$ cat src/rtl/huffman_merge_ctrl.sv
// huffman_merge_ctrl
// Encoding-phase sequencer of the 6-symbol Huffman encoder. On an accepted
// start it latches the six counts into a node table. It then alternates
// FIND (pick the two lightest active slots) and MERGE (extend the codes of
// every symbol under those slots by one bit, then fuse the two slots) until
// one node remains. A registered code_valid pulse marks the final
// hc*/m* values.
//
// Handshake: start is a single-cycle request. It is accepted only when the
// block is idle and not presenting code_valid, which is exactly when
// busy=0. While busy=1 the block drops start without side effects.
// code_valid is a single-cycle pulse with no back-pressure. hc*/m* stay
// stable from that pulse until the next accepted start.
module huffman_merge_ctrl #(
   parameter int CW     = 8,
   parameter int CODE_W = 8
) (
   input  logic              clk,
   input  logic              reset,
   input  logic              start,
   input  logic [CW-1:0]     cnt1,
   input  logic [CW-1:0]     cnt2,
   input  logic [CW-1:0]     cnt3,
   input  logic [CW-1:0]     cnt4,
   input  logic [CW-1:0]     cnt5,
   input  logic [CW-1:0]     cnt6,
   output logic              busy,
   output logic              code_valid,
   output logic [CODE_W-1:0] hc1,
   output logic [CODE_W-1:0] hc2,
   output logic [CODE_W-1:0] hc3,
   output logic [CODE_W-1:0] hc4,
   output logic [CODE_W-1:0] hc5,
   output logic [CODE_W-1:0] hc6,
   output logic [CODE_W-1:0] m1,
   output logic [CODE_W-1:0] m2,
   output logic [CODE_W-1:0] m3,
   output logic [CODE_W-1:0] m4,
   output logic [CODE_W-1:0] m5,
   output logic [CODE_W-1:0] m6,
   output logic [1:0]        o_dbg_state
);

   // Three extra weight bits hold the sum of six maximal counts.
   localparam int WW = CW + 3;

   typedef enum logic [1:0] {
      S_IDLE  = 2'd0,
      S_FIND  = 2'd1,
      S_MERGE = 2'd2,
      S_DONE  = 2'd3
   } state_t;

   state_t            r_state;
   state_t            w_next_state;

   // Node table and per-symbol code construction state
   logic [5:0]        r_active;
   logic [WW-1:0]     r_weight [6];
   logic [5:0]        r_member [6];
   logic [2:0]        r_len    [6];
   logic [CODE_W-1:0] r_hc     [6];
   logic [CODE_W-1:0] r_m      [6];
   logic [2:0]        r_nact;
   logic [2:0]        r_a;
   logic [2:0]        r_b;
   logic              r_code_valid;

   logic [CW-1:0]     w_cnt [6];
   logic              w_accept;
   logic [2:0]        w_nz;
   logic [2:0]        w_find_a;
   logic [2:0]        w_find_b;
   logic              w_found_a;
   logic              w_found_b;
   logic [WW-1:0]     w_best_a;
   logic [WW-1:0]     w_best_b;
   logic [2:0]        w_lo;
   logic [2:0]        w_hi;

   assign w_cnt[0] = cnt1;
   assign w_cnt[1] = cnt2;
   assign w_cnt[2] = cnt3;
   assign w_cnt[3] = cnt4;
   assign w_cnt[4] = cnt5;
   assign w_cnt[5] = cnt6;

   // The code_valid cycle counts as busy, so start is refused there too.
   assign w_accept = start && (r_state == S_IDLE) && !r_code_valid;

   // The merged node lands in the lower slot; the higher slot is freed.
   assign w_lo = (r_a < r_b) ? r_a : r_b;
   assign w_hi = (r_a < r_b) ? r_b : r_a;

   // Count the symbols with a nonzero count at the start request.
   always_comb begin
      w_nz = 3'd0;
      for (int i = 0; i < 6; i++) begin
         w_nz = w_nz + {2'b00, (w_cnt[i] != '0)};
      end
   end

   // Lightest and second-lightest active slot; "<=" makes ties favour the higher index.
   always_comb begin
      w_find_a  = 3'd0;
      w_find_b  = 3'd0;
      w_found_a = 1'b0;
      w_found_b = 1'b0;
      w_best_a  = '0;
      w_best_b  = '0;
      for (int i = 0; i < 6; i++) begin
         if (r_active[i] && (!w_found_a || (r_weight[i] <= w_best_a))) begin
            w_found_a = 1'b1;
            w_best_a  = r_weight[i];
            w_find_a  = 3'(i);
         end
      end
      for (int i = 0; i < 6; i++) begin
         if (r_active[i] && (3'(i) != w_find_a) &&
             (!w_found_b || (r_weight[i] <= w_best_b))) begin
            w_found_b = 1'b1;
            w_best_b  = r_weight[i];
            w_find_b  = 3'(i);
         end
      end
   end

   // State register with synchronous reset.
   always_ff @(posedge clk) begin
      if (reset) r_state <= S_IDLE;
      else       r_state <= w_next_state;
   end

   // Next-state logic: one FIND/MERGE pair per merge round.
   always_comb begin
      w_next_state = r_state;
      case (r_state)
         S_IDLE: begin
            if (w_accept) w_next_state = (w_nz >= 3'd2) ? S_FIND : S_DONE;
         end
         S_FIND:  w_next_state = S_MERGE;
         S_MERGE: w_next_state = (r_nact == 3'd2) ? S_DONE : S_FIND;
         S_DONE:  w_next_state = S_IDLE;
         default: w_next_state = S_IDLE;
      endcase
   end

   // Node table, code build-up and the registered code_valid pulse.
   always_ff @(posedge clk) begin
      if (reset) begin
         r_active     <= '0;
         r_nact       <= 3'd0;
         r_a          <= 3'd0;
         r_b          <= 3'd0;
         r_code_valid <= 1'b0;
         for (int i = 0; i < 6; i++) begin
            r_weight[i] <= '0;
            r_member[i] <= '0;
            r_len[i]    <= 3'd0;
            r_hc[i]     <= '0;
            r_m[i]      <= '0;
         end
      end else begin
         r_code_valid <= (r_state == S_DONE);
         case (r_state)
            S_IDLE: begin
               if (w_accept) begin
                  r_nact <= w_nz;
                  for (int i = 0; i < 6; i++) begin
                     r_active[i] <= (w_cnt[i] != '0);
                     r_weight[i] <= WW'(w_cnt[i]);
                     r_member[i] <= 6'b000001 << i;
                     r_len[i]    <= 3'd0;
                     r_hc[i]     <= '0;
                     // A lone symbol still needs a one-bit code ("0").
                     r_m[i]      <= ((w_nz == 3'd1) && (w_cnt[i] != '0)) ?
                                    CODE_W'(1) : '0;
                  end
               end
            end
            S_FIND: begin
               r_a <= w_find_a;
               r_b <= w_find_b;
            end
            S_MERGE: begin
               // Lightest subtree takes a 1, the other a 0, at each symbol's next bit.
               for (int s = 0; s < 6; s++) begin
                  if (r_member[r_a][s]) begin
                     r_hc[s][r_len[s]] <= 1'b1;
                     r_m[s][r_len[s]]  <= 1'b1;
                     r_len[s]          <= r_len[s] + 3'd1;
                  end else if (r_member[r_b][s]) begin
                     r_hc[s][r_len[s]] <= 1'b0;
                     r_m[s][r_len[s]]  <= 1'b1;
                     r_len[s]          <= r_len[s] + 3'd1;
                  end
               end
               r_weight[w_lo] <= r_weight[r_a] + r_weight[r_b];
               r_member[w_lo] <= r_member[r_a] | r_member[r_b];
               r_active[w_lo] <= 1'b1;
               r_active[w_hi] <= 1'b0;
               r_nact         <= r_nact - 3'd1;
            end
            default: ;
         endcase
      end
   end

   assign busy        = (r_state != S_IDLE) || r_code_valid;
   assign code_valid  = r_code_valid;
   assign o_dbg_state = r_state;

   assign hc1 = r_hc[0];
   assign hc2 = r_hc[1];
   assign hc3 = r_hc[2];
   assign hc4 = r_hc[3];
   assign hc5 = r_hc[4];
   assign hc6 = r_hc[5];
   assign m1  = r_m[0];
   assign m2  = r_m[1];
   assign m3  = r_m[2];
   assign m4  = r_m[3];
   assign m5  = r_m[4];
   assign m6  = r_m[5];

endmodule

$ cat config.mk
export PLATFORM = asap7
export DESIGN_NAME = huffman_merge_ctrl
export DESIGN_NICKNAME = d
export VERILOG_FILES = /design/src/rtl/huffman_merge_ctrl.sv
export SDC_FILE = /design/constraint.sdc
export NUM_CORES = 1
export LEC_CHECK = 0
export BUFFER_PORTS_ARGS = -buffer_cell BUFx4_ASAP7_75t_R
export CAP_MARGIN = 20
export CORE_UTILIZATION = 48
export CORNER = BC
export CTS_BUF_LIST = BUFx4_ASAP7_75t_R BUFx8_ASAP7_75t_R
export CTS_CLUSTER_SIZE = 8
export DETAILED_ROUTE_END_ITERATION = 12
export PLACE_DENSITY = 0.73
export SLEW_MARGIN = 20
export SYNTH_ARGS = -nofsm -noshare
export SYNTH_HDL_FRONTEND = slang
export SYNTH_SLANG_ARGS = --single-unit
export TNS_END_PERCENT = 100
$ cat constraint.sdc
# times in ps, capacitances in fF
create_clock -name clk -period 1520 [get_ports clk]
set_clock_uncertainty 15 [all_clocks]
set_input_delay 76 -clock clk [delete_from_list [all_inputs] [get_ports clk]]
set_output_delay 76 -clock clk [all_outputs]
set_load 0.5 [all_outputs]
$ cat asap7_excerpts/config.mk
# Excerpt of asap7/config.mk
# A value set with ?= is a default, which the design's own settings replace.
export DONT_USE_CELLS          = *x1p*_ASAP7* *xp*_ASAP7*
export DONT_USE_CELLS          += SDF* ICG*
export IO_PLACER_H             ?= M4
export IO_PLACER_V             ?= M5
export PLACE_DENSITY ?= 0.60
export MIN_ROUTING_LAYER       ?= M2
export MIN_CLK_ROUTING_LAYER   ?= M4
export MAX_ROUTING_LAYER       ?= M7
$ cat asap7_excerpts/tech.lef
# Excerpt of asap7/lef/asap7_tech_1x_201209.lef
LAYER M1
  TYPE ROUTING ;
  DIRECTION VERTICAL ;
  PITCH 0.036 ;
  WIDTH 0.018 ;
END M1
LAYER M2
  TYPE ROUTING ;
  DIRECTION HORIZONTAL ;
  WIDTH 0.018 ;
  PITCH 0.045 0.036 ;
END M2
LAYER M3
  TYPE ROUTING ;
  DIRECTION VERTICAL ;
  PITCH 0.036 ;
  WIDTH 0.018 ;
END M3
LAYER M4
  TYPE ROUTING ;
  DIRECTION HORIZONTAL ;
  PITCH 0.048 ;
  WIDTH 0.024 ;
END M4
LAYER M5
  TYPE ROUTING ;
  DIRECTION VERTICAL ;
  PITCH 0.048 ;
  WIDTH 0.024 ;
END M5
LAYER M6
  TYPE ROUTING ;
  DIRECTION HORIZONTAL ;
  PITCH 0.064 ;
  WIDTH 0.032 ;
END M6
LAYER M7
  TYPE ROUTING ;
  DIRECTION VERTICAL ;
  PITCH 0.064 ;
  WIDTH 0.032 ;
  TYPE ROUTING ;
  DIRECTION VERTICAL ;
END M7
# Excerpt of asap7/lef/asap7sc7p5t_28_R_1x_220121a.lef
SITE asap7sc7p5t
  CLASS CORE ;
  SIZE 0.054 BY 0.270 ;
END asap7sc7p5t
$ cat asap7_excerpts/setRC.tcl
# Excerpt of asap7/setRC.tcl
# kohm/um and fF/um, for estimates until the routed wires are extracted.
set_layer_rc -layer M2 -resistance 4.62311E-02 -capacitance 1.84542E-01
set_layer_rc -layer M3 -resistance 3.63251E-02 -capacitance 1.53955E-01
set_layer_rc -layer M4 -resistance 2.03083E-02 -capacitance 1.89434E-01
set_layer_rc -layer M5 -resistance 1.93005E-02 -capacitance 1.71593E-01
set_layer_rc -layer M6 -resistance 1.18619E-02 -capacitance 1.76146E-01
set_layer_rc -layer M7 -resistance 1.25311E-02 -capacitance 1.47030E-01
set_wire_rc -signal -resistance 3.23151E-02 -capacitance 1.73323E-01
set_wire_rc -clock -resistance 5.13971E-02 -capacitance 1.44549E-01
$ cat asap7_excerpts/cells.lib
/* Parts of the Liberty data used for synthesis and timing (excerpt, values as in the source).
   Cells: for some kinds of gate, the type with the most instances after synthesis (run 1). Some
   cells of the worst setup path after layout (run 1) are included. Some of that path's arcs have
   their delay table, in full. Of an arc's conditions, only those that set its delay on the path are
   kept. Further tables are examples, with their first few index points only. Units and nominal
   conditions, the same in each file, are given once. Other cells, attributes and tables are
   omitted. */
/* asap7/lib/NLDM/asap7sc7p5t_AO_RVT_FF_nldm_211120.lib.gz */
library (asap7sc7p5t_AO_RVT_FF_nldm_211120) {
  delay_model : table_lookup;
  capacitive_load_unit (1,ff);
  leakage_power_unit : "1pW";
  time_unit : "1ps";
  voltage_unit : "1V";
  nom_temperature : 0;
  nom_voltage : 0.77;
  operating_conditions (PVT_0P77V_0C) {
    process : 1;
    temperature : 0;
    voltage : 0.77;
  }
  lu_table_template (delay_template_7x7_x1) {
    variable_1 : input_net_transition;
    variable_2 : total_output_net_capacitance;
  }
  cell (AO21x1_ASAP7_75t_R) {
    area : 0.08748;
    leakage_power () {
      value : 82.0151;
    }
    pin (Y) {
      direction : output;
      function : "(A1 * A2) + (B)";
    }
    pin (A1) {
      direction : input;
      capacitance : 0.620008;
    }
    pin (A2) {
      direction : input;
      capacitance : 0.634173;
    }
    pin (B) {
      direction : input;
      capacitance : 0.634463;
    }
  }
  cell (AO221x2_ASAP7_75t_R) {
    area : 0.16038;
    pin (Y) {
      direction : output;
      function : "(A1 * A2) + (B1 * B2) + (C)";
      timing () {
        related_pin : "A2";
        timing_sense : positive_unate;
        timing_type : combinational;
        when : "(A1 * B1 * !B2 * !C)";
        cell_fall (delay_template_7x7_x1) {
          index_1 ("5, 10, 20, 40, 80, 160, 320");
          index_2 ("1.44, 2.88, 5.76, 11.52, 23.04, 46.08, 92.16");
          values ( \
            "25.6747, 28.6255, 33.368, 41.2791, 55.4448, 82.4989, 136.006", \
            "26.7148, 29.6767, 34.418, 42.3446, 56.5131, 83.5447, 137.084", \
            "28.5691, 31.5249, 36.2713, 44.2104, 58.3825, 85.4209, 138.953", \
            "31.7098, 34.675, 39.4525, 47.4097, 61.5658, 88.606, 142.116", \
            "36.4739, 39.5333, 44.457, 52.5413, 66.8049, 93.8762, 147.377", \
            "43.7052, 46.9595, 52.078, 60.3382, 74.7924, 102.033, 155.646", \
            "54.3974, 57.9522, 63.4278, 72.1653, 86.9795, 114.309, 167.906" \
          );
        }
      }
    }
    pin (A1) {
      direction : input;
      capacitance : 0.523944;
    }
    pin (A2) {
      direction : input;
      capacitance : 0.489429;
    }
    pin (B1) {
      direction : input;
      capacitance : 0.570629;
    }
    pin (B2) {
      direction : input;
      capacitance : 0.537131;
    }
    pin (C) {
      direction : input;
      capacitance : 0.533998;
    }
  }
}
/* asap7/lib/NLDM/asap7sc7p5t_INVBUF_RVT_FF_nldm_220122.lib.gz */
library (asap7sc7p5t_INVBUF_RVT_FF_nldm_211120) {
  lu_table_template (delay_template_7x7_x1) {
    variable_1 : input_net_transition;
    variable_2 : total_output_net_capacitance;
  }
  cell (BUFx3_ASAP7_75t_R) {
    area : 0.08748;
    pin (Y) {
      direction : output;
      function : "A";
      timing () {
        related_pin : "A";
        timing_sense : positive_unate;
        timing_type : combinational;
        cell_rise (delay_template_7x7_x1) {
          index_1 ("5, 10, 20, 40, 80, 160, 320");
          index_2 ("1.44, 2.88, 5.76, 11.52, 23.04, 46.08, 92.16");
          values ( \
            "11.5991, 13.2707, 16.1685, 21.4832, 31.7658, 52.1587, 92.8633", \
            "13.1278, 14.7776, 17.6644, 22.9715, 33.2555, 53.6453, 94.3518", \
            "15.8255, 17.495, 20.3944, 25.6585, 35.9459, 56.3511, 97.0527", \
            "19.397, 21.1285, 24.0605, 29.4169, 39.6587, 60.0748, 100.767", \
            "24.01, 25.8579, 28.8689, 34.2457, 44.549, 64.9698, 105.804", \
            "29.7434, 31.8028, 35.0564, 40.4207, 50.6544, 71.1613, 111.883", \
            "36.184, 38.5544, 42.1955, 48.0169, 58.3653, 78.6883, 119.356" \
          );
        }
      }
    }
    pin (A) {
      direction : input;
      capacitance : 0.693513;
    }
  }
  cell (INVx1_ASAP7_75t_R) {
    area : 0.04374;
    leakage_power () {
      value : 32.6162;
    }
    pin (Y) {
      direction : output;
      function : "!A";
    }
    pin (A) {
      direction : input;
      capacitance : 0.683716;
    }
  }
}
/* asap7/lib/NLDM/asap7sc7p5t_SIMPLE_RVT_FF_nldm_211120.lib.gz */
library (asap7sc7p5t_SIMPLE_RVT_FF_nldm_250407) {
  cell (NAND2x1_ASAP7_75t_R) {
    area : 0.08748;
    cell_leakage_power : 73.0228;
    leakage_power () {
      value : 73.0228;
    }
    pin (Y) {
      direction : output;
      function : "(!A) + (!B)";
    }
    pin (A) {
      direction : input;
      capacitance : 1.07898;
    }
    pin (B) {
      direction : input;
      capacitance : 1.08055;
    }
  }
}
/* asap7/lib/NLDM/asap7sc7p5t_SEQ_RVT_FF_nldm_220123.lib */
library (asap7sc7p5t_SEQ_RVT_FF_nldm_220123) {
  lu_table_template (delay_template_7x7) {
    variable_1 : input_net_transition;
    variable_2 : total_output_net_capacitance;
  }
  power_lut_template (passive_power_template_7x1) {
    variable_1 : input_transition_time;
  }
  cell (DFFHQNx1_ASAP7_75t_R) {
    area : 0.2916;
    leakage_power () {
      value : 150.698;
    }
    pin (QN) {
      direction : output;
      function : "IQN";
      timing () {
        related_pin : "CLK";
        timing_sense : non_unate;
        timing_type : rising_edge;
        cell_rise (delay_template_7x7) {
          index_1 ("5, 10, 20, 40, 80, 160, 320");
          index_2 ("0.72, 1.44, 2.88, 5.76, 11.52, 23.04, 46.08");
          values ( \
            "33.7549, 37.0862, 42.5329, 51.6495, 67.6078, 98.0141, 158.312", \
            "35.3278, 38.6193, 44.0722, 53.2093, 69.1807, 99.5755, 159.863", \
            "37.8917, 41.225, 46.6707, 55.7888, 71.7458, 102.15, 162.447", \
            "41.5975, 44.9369, 50.3807, 59.4977, 75.4545, 105.863, 166.15", \
            "46.4214, 49.7606, 55.2055, 64.3239, 80.2705, 110.691, 170.977", \
            "52.6827, 56.0193, 61.4665, 70.5944, 86.5556, 116.977, 177.287", \
            "60.1412, 63.481, 68.9239, 78.0464, 94.0076, 124.42, 184.711" \
          );
        }
      }
    }
    pin (CLK) {
      direction : input;
      capacitance : 0.52201;
      internal_power () {
        when : "(!D * !QN)";
        fall_power (passive_power_template_7x1) {
          index_1 ("5, 10");
          values ( \
            "0.729938, 0.724046" \
          );
        }
      }
    }
    pin (D) {
      direction : input;
      capacitance : 0.62135;
    }
    ff (IQN,IQNN) {
      clocked_on : "CLK";
      next_state : "!D";
    }
  }
}
Word level (Yosys, flattened, before mapping)
Memories as Yosys holds them, arrays and structs flattened. A register that Yosys moved wholly into a read port is not among the register bits.
Cells that the tools add are included.
{ "totals": {"elab_cells": 753, "reg_bits": 18, "mem_bits_rw": 216, "n_memories": 5} }
{ "memory_table": {"columns": ["memory", "depth", "word_bits", "rd", "rd_clocked_by_memory_dff", "wr", "line", "rtl"], "rows": [
  ["r_weight", 6, 11, 8, 2, 6, "59", "logic [WW-1:0] r_weight [6];"],
  ["r_hc", 6, 8, 6, 0, 6, "62", "logic [CODE_W-1:0] r_hc [6];"],
  ["r_m", 6, 8, 6, 0, 6, "63", "logic [CODE_W-1:0] r_m [6];"],
  ["r_member", 6, 6, 2, 2, 6, "60", "logic [5:0] r_member [6];"],
  ["r_len", 6, 3, 6, 0, 6, "61", "logic [2:0] r_len [6];"]
]} }
{ "op_classes": {"n_reduce_logical": 67, "bitwise": 238, "n_mux": 385, "n_eq_ne": 11, "addsub": 13, "order_cmp": 28} }
{ "op_table": {"columns": ["operator", "n"], "rows": [
  ["two-way mux 1 bit", 283],
  ["OR 1 bit", 234],
  ["two-way mux 8 bit", 24],
  ["two-way mux 11 bit", 17],
  ["two-way mux 3 bit", 39],
  ["<= comparator 11 bit", 10],
  ["two-way mux 6 bit", 8],
  ["nonzero test 8 bit", 6],
  ["logical AND 1 bit", 32],
  ["< comparator 3 x 4 -> 1 bit, second input constant", 8],
  ["demux 1 bit (select 3 bit)", 8],
  ["greater-or-equal comparator 3 x 1 -> 1 bit, second input constant", 8],
  ["adder 3 x 1 -> 3 bit, second input constant", 6],
  ["OR 6 bit", 2],
  ["case mux 6 bit (2 select lines)", 1],
  ["adder 11 bit", 1],
  ["zero test 1 bit", 11],
  ["logical OR 1 bit", 11],
  ["OR reduction 11 bit", 1],
  ["adder 3 x 1 -> 3 bit", 3],
  ["case mux 2 bit (4 select lines)", 1],
  ["bitwise AND 6 bit", 1],
  ["two-way mux 2 bit", 3],
  ["inequality test 2 x 3 -> 1 bit, first input constant", 2],
  ["other kinds (19)", 22]
]} }

Longest topological paths before layout
Gate-level depths: netlist (run 1).
An unclocked memory read counts as a cell.
{ "depth": {"depth_word": 47, "depth_mapped": 66, "depth_no_buf": 52} }

Worst setup path after synthesis (run 1)
No wires, ideal clock.
{ "synth_timing": {"path_kind": "register -> register", "start": "register r_active[0]", "end": "register (tool-made name)", "slack_ps": -1.0, "synth_period_minus_slack_ps": 1521.0, "stages_incl_launch_ff": 63, "t_arrival_ps": 1494.9, "path_cell_list": "DFFHQNx1 > BUFx6f > NOR2x1 > OA211x2 > OA33x2 > OR4x1 > AO21x1 > OA211x2 > BUFx6f > OR4x1 > AND3x1 > OR3x1 > OR4x1 > BUFx3 > AOI22x1 > BUFx3 > OA21x2 > XNOR2x2 > [27 not listed] > AO21x1 > OR5x1 > OR5x1 > AO21x2 > AOI22x1 > BUFx6f > OA21x2 > AND5x1 > AND4x1 > AOI22x1 > AO22x2 > BUFx6f > BUFx6f > AO221x1 > OR4x1 > OA211x2 > AO32x1 > OA211x2"} }
{ "synth_lines": {"columns": ["element", "line", "rtl"], "rows": [
  ["start, declared", "58", "logic [5:0] r_active;"],
  ["start signal, assigned by index", "170", "r_active[i] <= (w_cnt[i] != '0);"]
]} }

The excerpt's cells in the synthesized netlist (run 1)
{ "synth_cells_by_type": {"columns": ["cell", "n", "area_um2"], "rows": [
  ["INVx1", 335, 14.653],
  ["NAND2x1", 294, 25.719],
  ["DFFHQNx1", 274, 79.898],
  ["AO21x1", 267, 23.357],
  ["BUFx3", 15, 1.312],
  ["AO221x2", 1, 0.160],
  ["types not in the excerpt (40)", 1683, 178.926],
  ["all cells", 2869, 324.026]
]} }

Worst setup path after layout (run 1), arc by arc
With extracted wires. A load is pins plus wire; the timer also models wire resistance, so a delay can differ from the table's value at that load.
{ "layout_launch": {"path_kind": "register -> register", "launch_clock_arrival_ps": 65.6} }
{ "layout_arcs": {"columns": ["cell", "pins", "edge_in_out", "input_wire_delay_ps", "input_slew_ps", "fanout", "output_load_fF", "cell_delay_ps", "out_arrival_ps"], "rows": [
  ["DFFHQNx1", "CLK to QN", "rise to rise", 0.0, 9.9, 2, 2.48, 42.4, 108.0],
  ["BUFx6f", "A to Y", "rise to rise", 0.2, 23.8, 7, 9.18, 19.2, 127.3],
  ["BUFx12f", "A to Y", "rise to rise", 0.8, 13.6, 9, 8.46, 14.3, 142.4],
  ["OR2x2", "B to Y", "rise to rise", 1.3, 10.3, 3, 2.52, 16.8, 160.5],
  ["AND4x1", "D to Y", "rise to rise", 0.2, 11.6, 2, 1.52, 25.4, 186.1],
  ["OR3x1", "C to Y", "rise to rise", 0.2, 15.8, 3, 2.69, 19.1, 205.3],
  ["AND3x1", "B to Y", "rise to rise", 0.4, 18.9, 2, 2.32, 24.6, 230.3],
  ["NAND2x1", "B to Y", "rise to fall", 0.3, 18.8, 3, 2.87, 13.3, 243.9],
  ["AO221x2", "A2 to Y", "fall to fall", 0.3, 18.2, 7, 7.21, 37.0, 281.3],
  ["AO222x2", "B1 to Y", "fall to fall", 1.9, 27.2, 1, 0.72, 32.7, 315.9],
  ["AO32x1", "B1 to Y", "fall to fall", 0.1, 10.0, 2, 1.67, 24.8, 340.8],
  ["OR3x1", "A to Y", "fall to fall", 0.1, 13.4, 2, 1.82, 23.8, 364.8],
  ["[41 not listed]", null, null, null, null, null, null, null, null],
  ["MAJx2", "B to Y", "fall to fall", 0.1, 5.7, 1, 0.51, 19.2, 1350.5],
  ["OA211x2", "C to Y", "fall to fall", 0.0, 9.1, 1, 0.70, 26.9, 1377.4],
  ["OA21x2", "A1 to Y", "fall to fall", 0.1, 9.5, 3, 2.17, 19.2, 1396.6],
  ["BUFx3", "A to Y", "fall to fall", 0.1, 10.0, 2, 2.19, 14.6, 1411.3],
  ["AOI22x1", "A2 to Y", "fall to rise", 0.2, 7.2, 2, 2.45, 13.5, 1424.9],
  ["BUFx3", "A to Y", "rise to rise", 0.2, 26.6, 8, 6.75, 22.1, 1447.2],
  ["NAND2x1", "B to Y", "rise to fall", 0.9, 17.8, 1, 0.96, 8.0, 1456.1],
  ["AO221x1", "B1 to Y", "fall to fall", 0.1, 10.0, 3, 2.93, 27.0, 1483.2],
  ["OR4x1", "B to Y", "fall to fall", 0.2, 19.9, 1, 0.74, 26.9, 1510.3],
  ["OA211x2", "A1 to Y", "fall to fall", 0.1, 10.0, 1, 0.78, 22.1, 1532.4],
  ["AO32x1", "B2 to Y", "fall to fall", 0.1, 9.4, 3, 2.89, 28.7, 1561.2],
  ["OA211x2", "A1 to Y", "fall to fall", 0.2, 19.3, 2, 1.76, 25.9, 1587.3]
]} }
{ "layout_path_end": {"t_arrival_ps": 1587.6, "required_time_ps": 1567.3, "slack_ps": -20.3} }

==> results of run 1 <==
==> through the flow <==
step | setup slack [ps] | setup TNS (ps) | util
final | -20.3 | -108 | 0.551
after global routing | -35.3 | -197 | 0.551
after CTS | 0.841 | 0 | 0.545
after detailed placement | -14.7 | -56.5 | 0.528
after global placement | 2.80 | 0 | 0.528
after floorplan | 0.898 | 0 | -
==> layout make-up <==
| class | instances | area share |
|---|---|---|
| tap | 238 | 0.0189 |
| multi-input combinational | 2006 | 0.575 |
| clock buffer | 52 | 0.0228 |
| clock inverter | 5 | 0.00267 |
| inverter | 335 | 0.0400 |
| sequential | 274 | 0.218 |
| timing repair buffer | 458 | 0.122 |
==> kinds of logic after synthesis <==
kind of cell               after synthesis
AOI/OAI and AO/OA                     1006
and+or+nand+nor                        912
buffers and inverters                  596
DFF                                    274
adders and majority gates               43
xor gates and xnor gates                38
==> how the worst max path moves through the flow <==
stage	start	end	slack, ps	cells after the start
after detailed placement	r_active[0]	flip-flop	-15	60
final	r_active[0]	flip-flop	-20	64
after global placement	r_active[0]	r_b[2]	3	61
after global routing	r_active[0]	flip-flop	-35	64
after floorplan	r_active[0]	flip-flop	0.9	62
after CTS	r_active[0]	flip-flop	0.8	62
==> synth_stat cells (all sizes together) (7+ instances only) <==
cell type | n | area share
OR2 | 49 | 0.013
MAJ | 34 | 0.014
FA | 9 | 0.0057
OAI21 | 104 | 0.037
OR4 | 34 | 0.011
AND4 | 22 | 0.0069
OAI22 | 7 | 0.0031
AO32 | 106 | 0.038
AO221 | 69 | 0.031
NAND3 | 7 | 0.0035
AOI221 | 7 | 0.0044
XNOR2 | 33 | 0.016
AND2 | 114 | 0.031
AOI211 | 9 | 0.0049
AOI22 | 17 | 0.0076
AO22 | 27 | 0.011
OR3 | 212 | 0.057
AND3 | 72 | 0.019
DFFHQN | 274 | 0.25
NOR2 | 82 | 0.022
AOI21 | 35 | 0.013
OA211 | 174 | 0.063
OA21 | 140 | 0.044
INV | 335 | 0.045
AO21 | 270 | 0.073
BUF | 261 | 0.062
OR5 | 12 | 0.0043
NAND2 | 294 | 0.079
NOR3 | 10 | 0.0049
AO211 | 9 | 0.0065
==> sequential cells by signal (all words and copies together), names as in the netlist, named ones only <==
register	count
r_hc	48
r_member	48
r_b	3
o_dbg_state	2
code_valid	1
r_weight	88
r_active	6
r_len	18
r_nact	3
r_a	3
r_m	48
==> worst reg2reg max path: cells and delay by family (launching register included) <==
family          cells  stage delay, ps
fa+ha+maj           1              19
flops               1              42
compound gates     33             791
buf+inv            12             214
simple gates       17             430
xor+xnor            1              25
==> power by group through the flow <==
stage                     registers [mW]  clock network, mW  logic (mW)
after CTS                          0.320              0.252       0.868
after detailed placement           0.328                  0       0.853
after global placement             0.330                  0       0.843
final                              0.322              0.252       0.908
after floorplan                    0.307                  0       0.676
after global routing               0.322              0.261       0.928
==> repair_timing <==
item | in CTS | in global routing
hold buffers | 0 | 0
setup buffers | 5 | 23
cloned | 8 | 7
gates resized for setup | 9 | 22
pin swaps | 10 | 45
endpoints found under the setup margin | 6 | 6
==> layer usage <==
metal,track usage,routed length (um),share of wire,up-vias
M7,0.00106,5,0.00050,-
M1,-,-,-,10700
M3,0.292,4810,0.48,3009
M5,0.0313,335,0.033,16
M4,0.0551,1630,0.16,364
M6,0,13,0.0013,4
M2,0.323,3230,0.32,15800
==> impl_summary.md, run 1 <==
Run status
The flow ran to the end, but the final reports show violations. The checks that failed: setup timing.

Setup path
In this design, the stage delay of the slowest critical-path cell is 42 ps. The critical setup path kind is flip-flop to flip-flop. Data on the critical path is required at its endpoint by roughly 1600 ps. Of all nets on the critical path, the largest fanout is 9. Counting stages on the worst path, the most repeated cell is OA211x2_ASAP7_75t_R. Together, buffers and inverters on the worst path number 12. The startpoint identified for the worst register-to-register timing path is r_active[0]. For flop-to-flop paths, the worst setup slack is -20 ps. Grouping stages by cell kind, the critical path spends the most delay in compound AO/OA/AOI/OAI gates. The critical path startpoint category is a flip-flop. The depth of the worst register-to-register path is 64. The worst setup path is captured at a flip-flop. STA puts the critical path data arrival time at around 1600 ps. The slowest stage of the critical path belongs to the cell DFFHQNx1_ASAP7_75t_R.

Synth
The distinct cell type count of the synthesized netlist is 46. The share of synthesized area occupied by flip-flops and latches is 0.247. The average instance area after synthesis is roughly 0.11 um^2. The synthesized instance count is around 2900. By area, the combinational part of the netlist is dominated by compound AO/OA/AOI/OAI gates.

Of the total synthesized cell area, the portion taken by AND, OR, NAND and NOR gates is 0.254. For this run, the leading register cell type out of synthesis is DFFHQNx1_ASAP7_75t_R. The parity-gate share of the synthesized area counting xor and xnor cells is 0.0189. The compound-gate portion of the synthesized area is 0.354.

The share of synthesized cell area in full adder, half adder and majority cells is 0.0194. The synthesized design contains approximately 270 register bits. In the synthesized netlist the async set-or-reset flop fraction comes to 0. In this run the cell area of the synthesized design comes to around 320 um^2. The Yosys step of the flow raised 2 warnings. The number of nets handed over by synthesis was 2929.

Floorplanning
The die covers 783 um^2. The placeable core area is ~660 um^2. The floorplan has between 90 and 100 rows.

The initial core utilization is 0.487. The die is approximately 28 um tall. around 150 I/O pins were placed. The floorplan step set the die width to approximately 28 um.

Timing
Of the available clock period, the critical path in the final layout requires 1.01. The number of pins exceeding their max-slew limit in the final report is 0. The remaining max-slew budget at the tightest pin is 0.288. The maximum clock frequency is 649 MHz. The shortest period the worst path allows is roughly 1500 ps. The actual slew at the worst max-slew pin is 228 ps. The total of endpoints with negative setup slack in the final report is 6. The final hold violation count is 0. Across all setup checks in the final design, the least slack found is -20.3 ps.

Setup repair after global routing could not meet its margin everywhere. The tightest hold path in the finished design has a slack of approximately 13 ps.

Power
The internal power component is about 0.88 mW. Of the total power, the share spent switching nets is 0.408. The total power is 1.48 mW. IR analysis of the VDD net gives a maximum drop of approximately 1400 uV. The reported leakage power is approximately 260 nW.

Of the total power, the clock network draws 0.170. The share of total power dissipated in combinational logic is 0.613. The power density normalized to cell area is about 4000 mW/mm^2.

Of the total power, registers draw 0.217. The analysis attributes to net switching a power of between 0.6 and 0.7 mW.

Cells and area
The final-stage net count is 3176. The top cell types in the final layout, fill and taps aside, are 335 x INVx1_ASAP7_75t_R, 292 x NAND2x1_ASAP7_75t_R, 272 x DFFHQNx1_ASAP7_75t_R, 271 x BUFx3_ASAP7_75t_R, 264 x AO21x1_ASAP7_75t_R. The layout overhead on the synthesized area is 13.0%. The diode insertion count for antenna repair is 0.

Excluding fillers, the count of instances in the completed layout stands at around 3400. Leaving out fill and tap cells, the most frequent cell in the layout is INVx1_ASAP7_75t_R. Of the cells placed in the final design, the portion with a size suffix greater than 1 is 0.361. The design area is roughly 370 um^2. The multi-input gate area in the final layout is around 210 um^2.

The sequential cells in the finished layout cover a total of around 80 um^2. The filler cell count is between 3000 and 4000.

Drt
The mean routed wirelength per cell is roughly 3.0 um. The routed layout has ~30000 vias. The residual antenna-violating net count after detailed routing is 0. The number of DRC markers after the initial detailed-route iteration is ~1000. The number of search-and-repair iterations in the first detailed-routing pass is 5. In the routed design, unresolved DRC markers number 0.

The average vias per placed instance is approximately 8.9. The total wirelength of the detailed-routed design is ~10 mm.

Min path
The startpoint identified for the worst hold timing path is cnt4[1]. The worst min-delay path endpoint is r_weight[3][1]. The instance count along the most critical hold path is 2. The type of the tightest min-delay check is input port to flip-flop.

Place
The global placer's final weighted congestion is 0.660. After legalization and detailed placement, the total HPWL measured approximately 7.3 mm. Buffers placed on the I/O ports in this run total 150. The number of placed instances, taps included is about 3300. In this run the cell area measured after placement is approximately 350 um^2.

Clock network
In this run the clock root is driven by a BUFx8_ASAP7_75t_R. The H-tree generated during clock tree synthesis spans 2 levels. The clock latency on the worst-skew pair is around 70 ps. The CTS buffer count is 41. The clock transition at the registers of the reported paths is 12 ps. Counting every sink on the clock net gives 274. The clock passes through at most 3 buffers. The TritonCTS clock tree is built.

Job
Across the run, the number of max-cap violations was 0.

GRT
The number of global-route vias before repair is roughly 25000. The global-route wire length before repair is around 14 mm. Summed over all layers, the global routing overflow is 0.

The pin count of the biggest net entering global routing is between 80 and 90. Across every metal layer, demand over resource in global routing totals 0.144.
(Power assumes the default switching activity.)
==> run 2: changes to the inputs <==
--- a/config.mk
+++ b/config.mk
@@ -7,12 +7,13 @@
 export LEC_CHECK = 0
 export BUFFER_PORTS_ARGS = -buffer_cell BUFx4_ASAP7_75t_R
 export CAP_MARGIN = 20
-export CORE_UTILIZATION = 48
+export CORE_UTILIZATION = 50
 export CORNER = BC
 export CTS_BUF_LIST = BUFx4_ASAP7_75t_R BUFx8_ASAP7_75t_R
 export CTS_CLUSTER_SIZE = 8
 export DETAILED_ROUTE_END_ITERATION = 12
-export PLACE_DENSITY = 0.73
+export MAX_ROUTING_LAYER = M5
+export PLACE_DENSITY = 0.75
 export SLEW_MARGIN = 20
 export SYNTH_ARGS = -nofsm -noshare
 export SYNTH_HDL_FRONTEND = slang
==> run 2 against run 1 <==
Effect of this change:
- the run still ends with setup timing unresolved
- combinational power shrank 1%
- clock power shrank 6%
- first-iteration DRC count shrank 5.8%
- die area shrank 3.7%
- cell area shrank 1.2%
- hold slack gained 1.7 ps
- flip-flop and latch count is the same
- fmax is essentially flat
- sequential power is essentially flat
- via count shrank 1.4%
==> impl_summary.md, run 2 (synthesis gave the netlist of run 1 again) <==
Place
The count of buffers inserted at the top-level ports is 150 (unchanged). The cell area reported after detailed placement is 347 um^2 (-1.2%). The sum of net half-perimeters after detailed placement is 7.16 mm (-2.0%). The global placer's final weighted congestion is 0.751 (+14%).

Min path
The type of the tightest min-delay check is input port to flip-flop.

Drt
The average vias per placed instance is 8.89 (+0.12%). The via total after detailed routing came to 29500 (-1.4%). The total wirelength of the detailed-routed design came to 9.72 mm (-3.1%). The number of search-and-repair iterations in the first detailed-routing pass came to 6 (+1). The mean routed wirelength per cell came to 2.93 um (-1.6%). The residual antenna-violating net count after detailed routing is 0 (unchanged). The DRC violations left came to 0 (unchanged). The number of DRC markers after the initial detailed-route iteration is 956 (-5.8%).

Cells and area
The flip-flop count of the largest register after layout came to 88 (unchanged). The layout overhead on the synthesized area is 11.6%. The diode insertion count for antenna repair is 0 (unchanged). Leaving out fill and tap cells, the most frequent cell in the layout is INVx1_ASAP7_75t_R. The final-stage net count is 3133 (-1.4%). In the layout the commonest cells are 335 x INVx1_ASAP7_75t_R, 293 x NAND2x1_ASAP7_75t_R, 272 x DFFHQNx1_ASAP7_75t_R, 266 x AO21x1_ASAP7_75t_R, 228 x BUFx3_ASAP7_75t_R. The ratio of cells with drive above 1 in the final layout was 0.350 (-0.0115).

The design area was 362 um^2 (-1.2%). The top register by number of flip-flops is r_weight.

Clock network
The maximum root-to-sink buffer count is 3 (unchanged). The clock transition at the registers of the reported paths is 12 ps (about the same). The clock tree root driver cell is BUFx8_ASAP7_75t_R.

The depth of the CTS H-tree came to 2 (unchanged). The CTS buffer count is 40 (-2.4%). The clock latency on the worst-skew pair is 66 ps (-2 ps). The number of clock sinks is 274 (unchanged). The TritonCTS clock tree is built.

GRT
The total routing resource utilization after global routing is 0.189 (+0.0444). The global-route wire length before repair came to 14.1 mm (-2.7%). The pin count of the biggest net entering global routing is 89 (unchanged). The number of global-route vias before repair is 25300 (-0.92%). The residual overflow from global routing is 0 (unchanged).

Setup path
The critical path ends at r_b[2]. The worst setup path is captured at a flip-flop. The depth of the worst register-to-register path was 63 (-1.6%). The worst register-to-register path ends at r_b[2].

The biggest fanout along the worst timing path came to 11 (+2). The required time of the critical path is 1565 ps (-2 ps). The worst setup path is launched from a flip-flop.

The critical path starts at r_active[0]. The worst-case register-to-register setup slack was -19 ps (about the same). The maximum single-stage delay on the critical path came to 44 ps (+2 ps). The data arrival time of the critical path is 1584 ps (-3 ps). The worst-path cell with the longest stage delay is DFFHQNx1_ASAP7_75t_R. The worst register-to-register path begins at r_active[0]. The critical setup path kind is flip-flop to flip-flop.

Floorplanning
The placeable core area is 637 um^2 (-4.1%). The number of core rows is 93 (-2.1%). The die width came to 27.5 um (-1.9%).

The total I/O pin count is 151 (unchanged). The initial core utilization is 0.508 (+0.0211). The die height was 27.5 um (-1.9%). The die outline area came to 754 um^2 (-3.7%).

Run status
The checks that failed: setup timing. The flow ran to the end, but the final reports show violations.

Timing
The maximum clock frequency is 650 MHz (about the same). The total of endpoints with negative setup slack in the final report was 6 (unchanged). The remaining max-slew budget at the tightest pin is 0.314 (+0.0256).

The aggregate negative setup slack is -96.5 ps (+11.4 ps). The post-route fraction of the period consumed by the critical path is 1.01 (about the same). The final hold violation count is 0 (unchanged). The worst slack on hold paths was 14.4 ps (+1.66 ps). The shortest period the worst path allows is 1539 ps (-1.32 ps). Setup repair after global routing could not meet its margin everywhere.

The actual slew at the worst max-slew pin is 220 ps (-8.20 ps). The least setup slack across all paths after layout is -18.9 ps (+1.32 ps). The number of pins exceeding their max-slew limit in the final report was 0 (unchanged).

Job
The number of max-cap violations is 0 (unchanged).

Power
The power density normalized to cell area is 4020 mW/mm^2 (-0.52%). The highest ir drop seen on vdd is 1310 uV (-7.4%). The reported leakage power is 260 nW (-1.8%).
## run 2: area by class of cell
| cell class | count | area (um^2) |
|---|---|---|
| Fill cell | 3280 | 276 |
| Tap cell | 233 | 6.79 |
| Sequential cell | 274 | 79.9 |
| Clock buffer | 49 | 7.99 |
| Timing Repair Buffer | 418 | 41.2 |
| Multi-Input combinational cell | 2004 | 211 |
| Inverter | 335 | 14.7 |
| Clock inverter | 4 | 0.583 |
## run 2: stage by stage
step                utilization  power (mW)  setup WS [ps]  cells
floorplan                     -       0.983          0.898   2869
global placement          0.544        1.14           5.26   3211
detailed placement        0.545        1.16          -10.7   3215
CTS                       0.559        1.40           1.78   3275
global route              0.568        1.48          -40.7   3317
finish                    0.568        1.46          -18.9   3317
## run 2: timing repair
item                                   CTS  global route
endpoints found under the hold margin    0             0
pin swaps                                2            42
setup buffers                            4            28
gates cloned                             3            10
hold buffers                             0             0
setup endpoints to repair                6             6
resized for setup                        0            25
## run 2: how the worst min path moves through the flow
stage	startpoint	slack (ps)	depth (start not counted)	end
final	cnt2[2]	14	2	r_weight[1][2]
after CTS	cnt2[2]	13	2	r_weight[1][2]
after global placement	r_m[0][14]	20	1	r_m[0][14]
after floorplan	r_m[0][36]	19	1	r_m[0][36]
after detailed placement	r_m[0][14]	20	1	r_m[0][14]
after global routing	cnt2[2]	12	2	r_weight[1][2]
## run 2: metal layers
layer | wire length [um] | vias to the layer above | global-route usage
M7 | 0 | - | -
M6 | 0 | 0 | -
M4 | 1540 | 320 | 0.0510
M2 | 3140 | 15600 | 0.324
M5 | 345 | 0 | 0.0317
M3 | 4700 | 2935 | 0.299
M1 | - | 10600 | -
## run 2: where the power goes
| group | switching, mW | internal [mW] |
|---|---|---|
| Clock | 0.103 | 0.136 |
| Combinational | 0.457 | 0.439 |
| Sequential | 0.0300 | 0.291 |
## run 2: critical path, delay by kind of cell, from the launching register on
family	cells	cell delay (ps)
buffers and inverters	11	203
adders and majority gates	2	44
xor gates and xnor gates	2	52
DFF	1	44
AOI/OAI and AO/OA	36	861
and+or+nand+nor	12	297
==> run 3: changes to the inputs <==
--- a/config.mk
+++ b/config.mk
@@ -5,6 +5,7 @@
 export SDC_FILE = /design/constraint.sdc
 export NUM_CORES = 1
 export LEC_CHECK = 0
+export ABC_AREA = 1
 export BUFFER_PORTS_ARGS = -buffer_cell BUFx4_ASAP7_75t_R
 export CAP_MARGIN = 20
 export CORE_UTILIZATION = 50
==> run 3 against run 2 <==
Effect of this change:
- the flow still finishes with violations (setup timing)
- cell area grew 11%
- die area increased by 12%
- synthesized cell count rose by 15%
- final cell count grew 15%
- non-clock buffer count is 6 lower
- global-route usage shrank 0.68 points
- sequential share of layout area down 2.2 points
- first-iteration DRC count shrank 20%
- hold slack better by 1.9 ps
- combinational power is 2% higher
- fmax decreased by 0.93%
- clock-buffer cell count decreased by 5
- critical path type unchanged
- highest routed layer unchanged
==> impl_summary.md, run 3 <==
Run status
The flow ran to the end, but the final reports show violations. The final reports fail on setup timing.

Timing
The total of endpoints with negative setup slack in the final report is 6 (unchanged). The least setup slack across all paths after layout is -33.4 ps (-14.5 ps). Setup repair after global routing could not meet its margin everywhere. The maximum clock frequency is 644 MHz (-0.93%). The remaining max-slew budget at the tightest pin came to 0.283 (-0.0312). The number of pins exceeding their max-slew limit in the final report is 0 (unchanged).

The final hold violation count is 0 (unchanged). The post-route fraction of the period consumed by the critical path was 1.02 (+0.00951). The aggregate negative setup slack is -180 ps (-83.1 ps). The actual slew at the worst max-slew pin came to 229 ps (+9.97 ps). The shortest period the worst path allows is 1553 ps (+14.5 ps). The worst slack on hold paths came to 16.4 ps (+1.93 ps).

Setup path
The critical setup path kind is flip-flop to flip-flop. The kind of cell with the highest combined delay on the critical path is simple AND/OR/NAND/NOR gates. The worst-path cell with the longest stage delay is DFFHQNx1_ASAP7_75t_R. The required time of the critical path is 1560 ps (-5 ps).

The data arrival time of the critical path came to 1594 ps (+10 ps). The maximum single-stage delay on the critical path is 42 ps (-3 ps). The worst setup path is launched from a flip-flop. The most numerous cell type found on the critical path is NOR2x1_ASAP7_75t_R. The worst setup path is captured at a flip-flop. The biggest fanout along the worst timing path is 14 (+3). The combined buffer and inverter count along the critical path is 16 (+5).

GRT
The pin count of the biggest net entering global routing is 70 (-21%). The total routing resource utilization after global routing is 0.182 (-0.00683). The global-route wire length before repair is 14.8 mm (+5.3%). The residual overflow from global routing was 0 (unchanged).

The M2 track demand over resource is 0.330 (+0.00670). The M3 usage in global routing is 0.283 (-0.0163). The M4 track utilization from global routing is 0.0406 (-0.0105). The layer carrying the most global-route usage is M2. The number of global-route vias before repair is 26000 (+3.1%).

Clock network
The maximum root-to-sink buffer count is 3 (unchanged). The depth of the CTS H-tree is 2 (unchanged). The number of clock sinks was 274 (unchanged). The cell sitting at the root of the clock tree is a BUFx8_ASAP7_75t_R. The hold buffer count at CTS is 0 (unchanged). The CTS buffer count is 41 (+2.5%).

The clock transition at the registers of the reported paths is 10 ps (-2 ps). The TritonCTS clock tree is built. The clock latency on the worst-skew pair came to 68 ps (+2 ps).

Floorplanning
The die outline area came to 844 um^2 (+12%). The die height is 29.1 um (+5.8%). The placeable core area is 722 um^2 (+13%). The number of core rows is 99 (+6.5%). The initial core utilization is 0.507 (-0.00125). The die width is 29.1 um (+5.8%). The total I/O pin count was 151 (unchanged).

Synth
After synthesis, the cell types taking the most area are DFFHQNx1_ASAP7_75t_R 22%, AO21x1_ASAP7_75t_R 11%, NOR2x1_ASAP7_75t_R 9.6%, OAI21x1_ASAP7_75t_R 8.4%, NAND2x1_ASAP7_75t_R 8.3%. The dominant cell type by area after synthesis is DFFHQNx1_ASAP7_75t_R. The yosys synthesis warning count is 2 (unchanged). Counting instances in the post-synthesis netlist gives the leading cell types as 479 x AO21x1_ASAP7_75t_R, 449 x INVx1_ASAP7_75t_R, 402 x NOR2x1_ASAP7_75t_R. Among all cell types in the netlist, the one instantiated most often is AO21x1_ASAP7_75t_R. The distinct cell type count of the synthesized netlist is 51 (+11%). The average instance area after synthesis is 0.111 um^2 (-2.0%). The synthesized instance count is 3307 (+15%). The most used flip-flop cell after synthesis is DFFHQNx1_ASAP7_75t_R. The share of synthesized area occupied by flip-flops and latches is 0.218 (-0.0283).

The post-synthesis net count came to 3367 (+15%). The cell area after synthesis is 366 um^2 (+13%). The area share of the leading cell type in the synthesized netlist is 0.218 (-0.0283). The async set-or-reset flop fraction in the synthesized netlist is 0 (unchanged). The flip-flop and latch count after synthesis came to 274 (unchanged).

Drt
The post-route M2 wirelength is 3.49 mm (+11%). The number of DRC markers after the initial detailed-route iteration was 765 (-20%). The total wirelength of the detailed-routed design is 10.0 mm (+3.2%).

The residual antenna-violating net count after detailed routing is 0 (unchanged). The mean routed wirelength per cell came to 2.63 um (-10%). The number of search-and-repair iterations in the first detailed-routing pass was 4 (-2).

The routed wire length on M4 was 1.40 mm (-8.9%). The amount of wire on M3 after detailed routing was 4.85 mm (+3.1%). The average vias per placed instance is 7.85 (-12%). The DRC violations left is 0 (unchanged).

The via total after detailed routing is 29900 (+1.4%).

Cells and area
Leaving out fill and tap cells, the most frequent cell in the layout is AO21x1_ASAP7_75t_R. The flip-flop count of the largest register after layout was 88 (unchanged). The post-layout utilization of the core came to 0.556 (-0.0118). Compared with the post-synthesis result, the final layout area differs by 9.60%. The ratio of cells with drive above 1 in the final layout is 0.225 (-0.125).

Leaving out fill and tap cells, the most frequent cells in the layout are 479 x AO21x1_ASAP7_75t_R, 447 x INVx1_ASAP7_75t_R, 398 x NOR2x1_ASAP7_75t_R, 346 x NAND2x1_ASAP7_75t_R, 274 x DFFHQNx1_ASAP7_75t_R. The final-stage net count was 3614 (+15%). The design area is 401 um^2 (+11%). The filler cell count was 3922 (+20%). The diode insertion count for antenna repair is 0 (unchanged). More flip-flops sit in one register than any other, and that register is r_weight.

Power
The highest ir drop seen on vdd is 1290 uV (-1.5%). The reported leakage power is 277 nW (+6.6%). The power density normalized to cell area is 3660 mW/mm^2 (-9.1%). The total power came to 1.47 mW (+0.83%).

Place
The sum of net half-perimeters after detailed placement came to 7.53 mm (+5.2%). The cell area reported after detailed placement is 388 um^2 (+12%). The count of buffers inserted at the top-level ports is 150 (unchanged). The global placer's final weighted congestion came to 0.713 (-5.0%).

Job
The number of max-cap violations is 0 (unchanged).

Min path
In this run the worst hold path is classified as input port to flip-flop.
==> run 3: what timing repair did <==
action	in CTS	in global routing
setup endpoints to repair	6	6
setup buffers	17	6
resized for setup	21	3
pin swaps	14	6
cloned	11	1
==> run 3: logic make-up after synthesis <==
family | share of synthesized area
AOI/OAI and AO/OA | 0.331
and+or+nand+nor | 0.306
buffers and inverters | 0.121
DFF | 0.218
xor gates and xnor gates | 0.0176
adders and majority gates | 0.00574
==> run 3: power by group <==
group,switching (mW),internal (mW)
clock network,0.105,0.129
registers,0.0286,0.294
logic,0.566,0.346
total,0.699,0.768
==> run 3: worst register-to-register path: cells and delay by family, from the launching register on <==
family / cells / stage delay, ps
AOI/OAI and AO/OA: 27 / 420
xor gates and xnor gates: 2 / 63
and+or+nand+nor: 52 / 696
DFF: 1 / 42
buffers and inverters: 16 / 306
==> run 3: cell type report <==
cell class                      instances  area (um^2)  area share
Multi-Input combinational cell       2331          242       0.604
Sequential cell                       274         79.9       0.199
Timing Repair Buffer                  412         41.6       0.104
Inverter                              494         22.4      0.0558
Clock buffer                           44         7.55      0.0188
Tap cell                              248         7.23      0.0180
Clock inverter                          5        0.423     0.00105
==> run 3: metrics by stage <==
step	worst slack [ps]	instances
after floorplan	18.4	3307
after global placement	-7.88	3719
after detailed placement	-26.2	3720
after CTS	-9.22	3797
after global routing	-78.4	3808
final	-33.4	3808
==> run 3: final timing paths <==
check / start / to / slack [ps] / cells after the start
max: r_active[0] / flip-flop / -33 / 97
min: reset / r_nact[1] / 16 / 2
max reg2reg: r_active[0] / flip-flop / -33 / 97
min reg2reg: r_nact[2] / r_nact[2] / 29 / 1
==> run 3: layer usage <==
layer,up-vias,share of wire
M7,-,0
M4,260,0.14
M6,0,0
M5,0,0.030
M2,15900,0.35
M3,2299,0.48
M1,11400,-
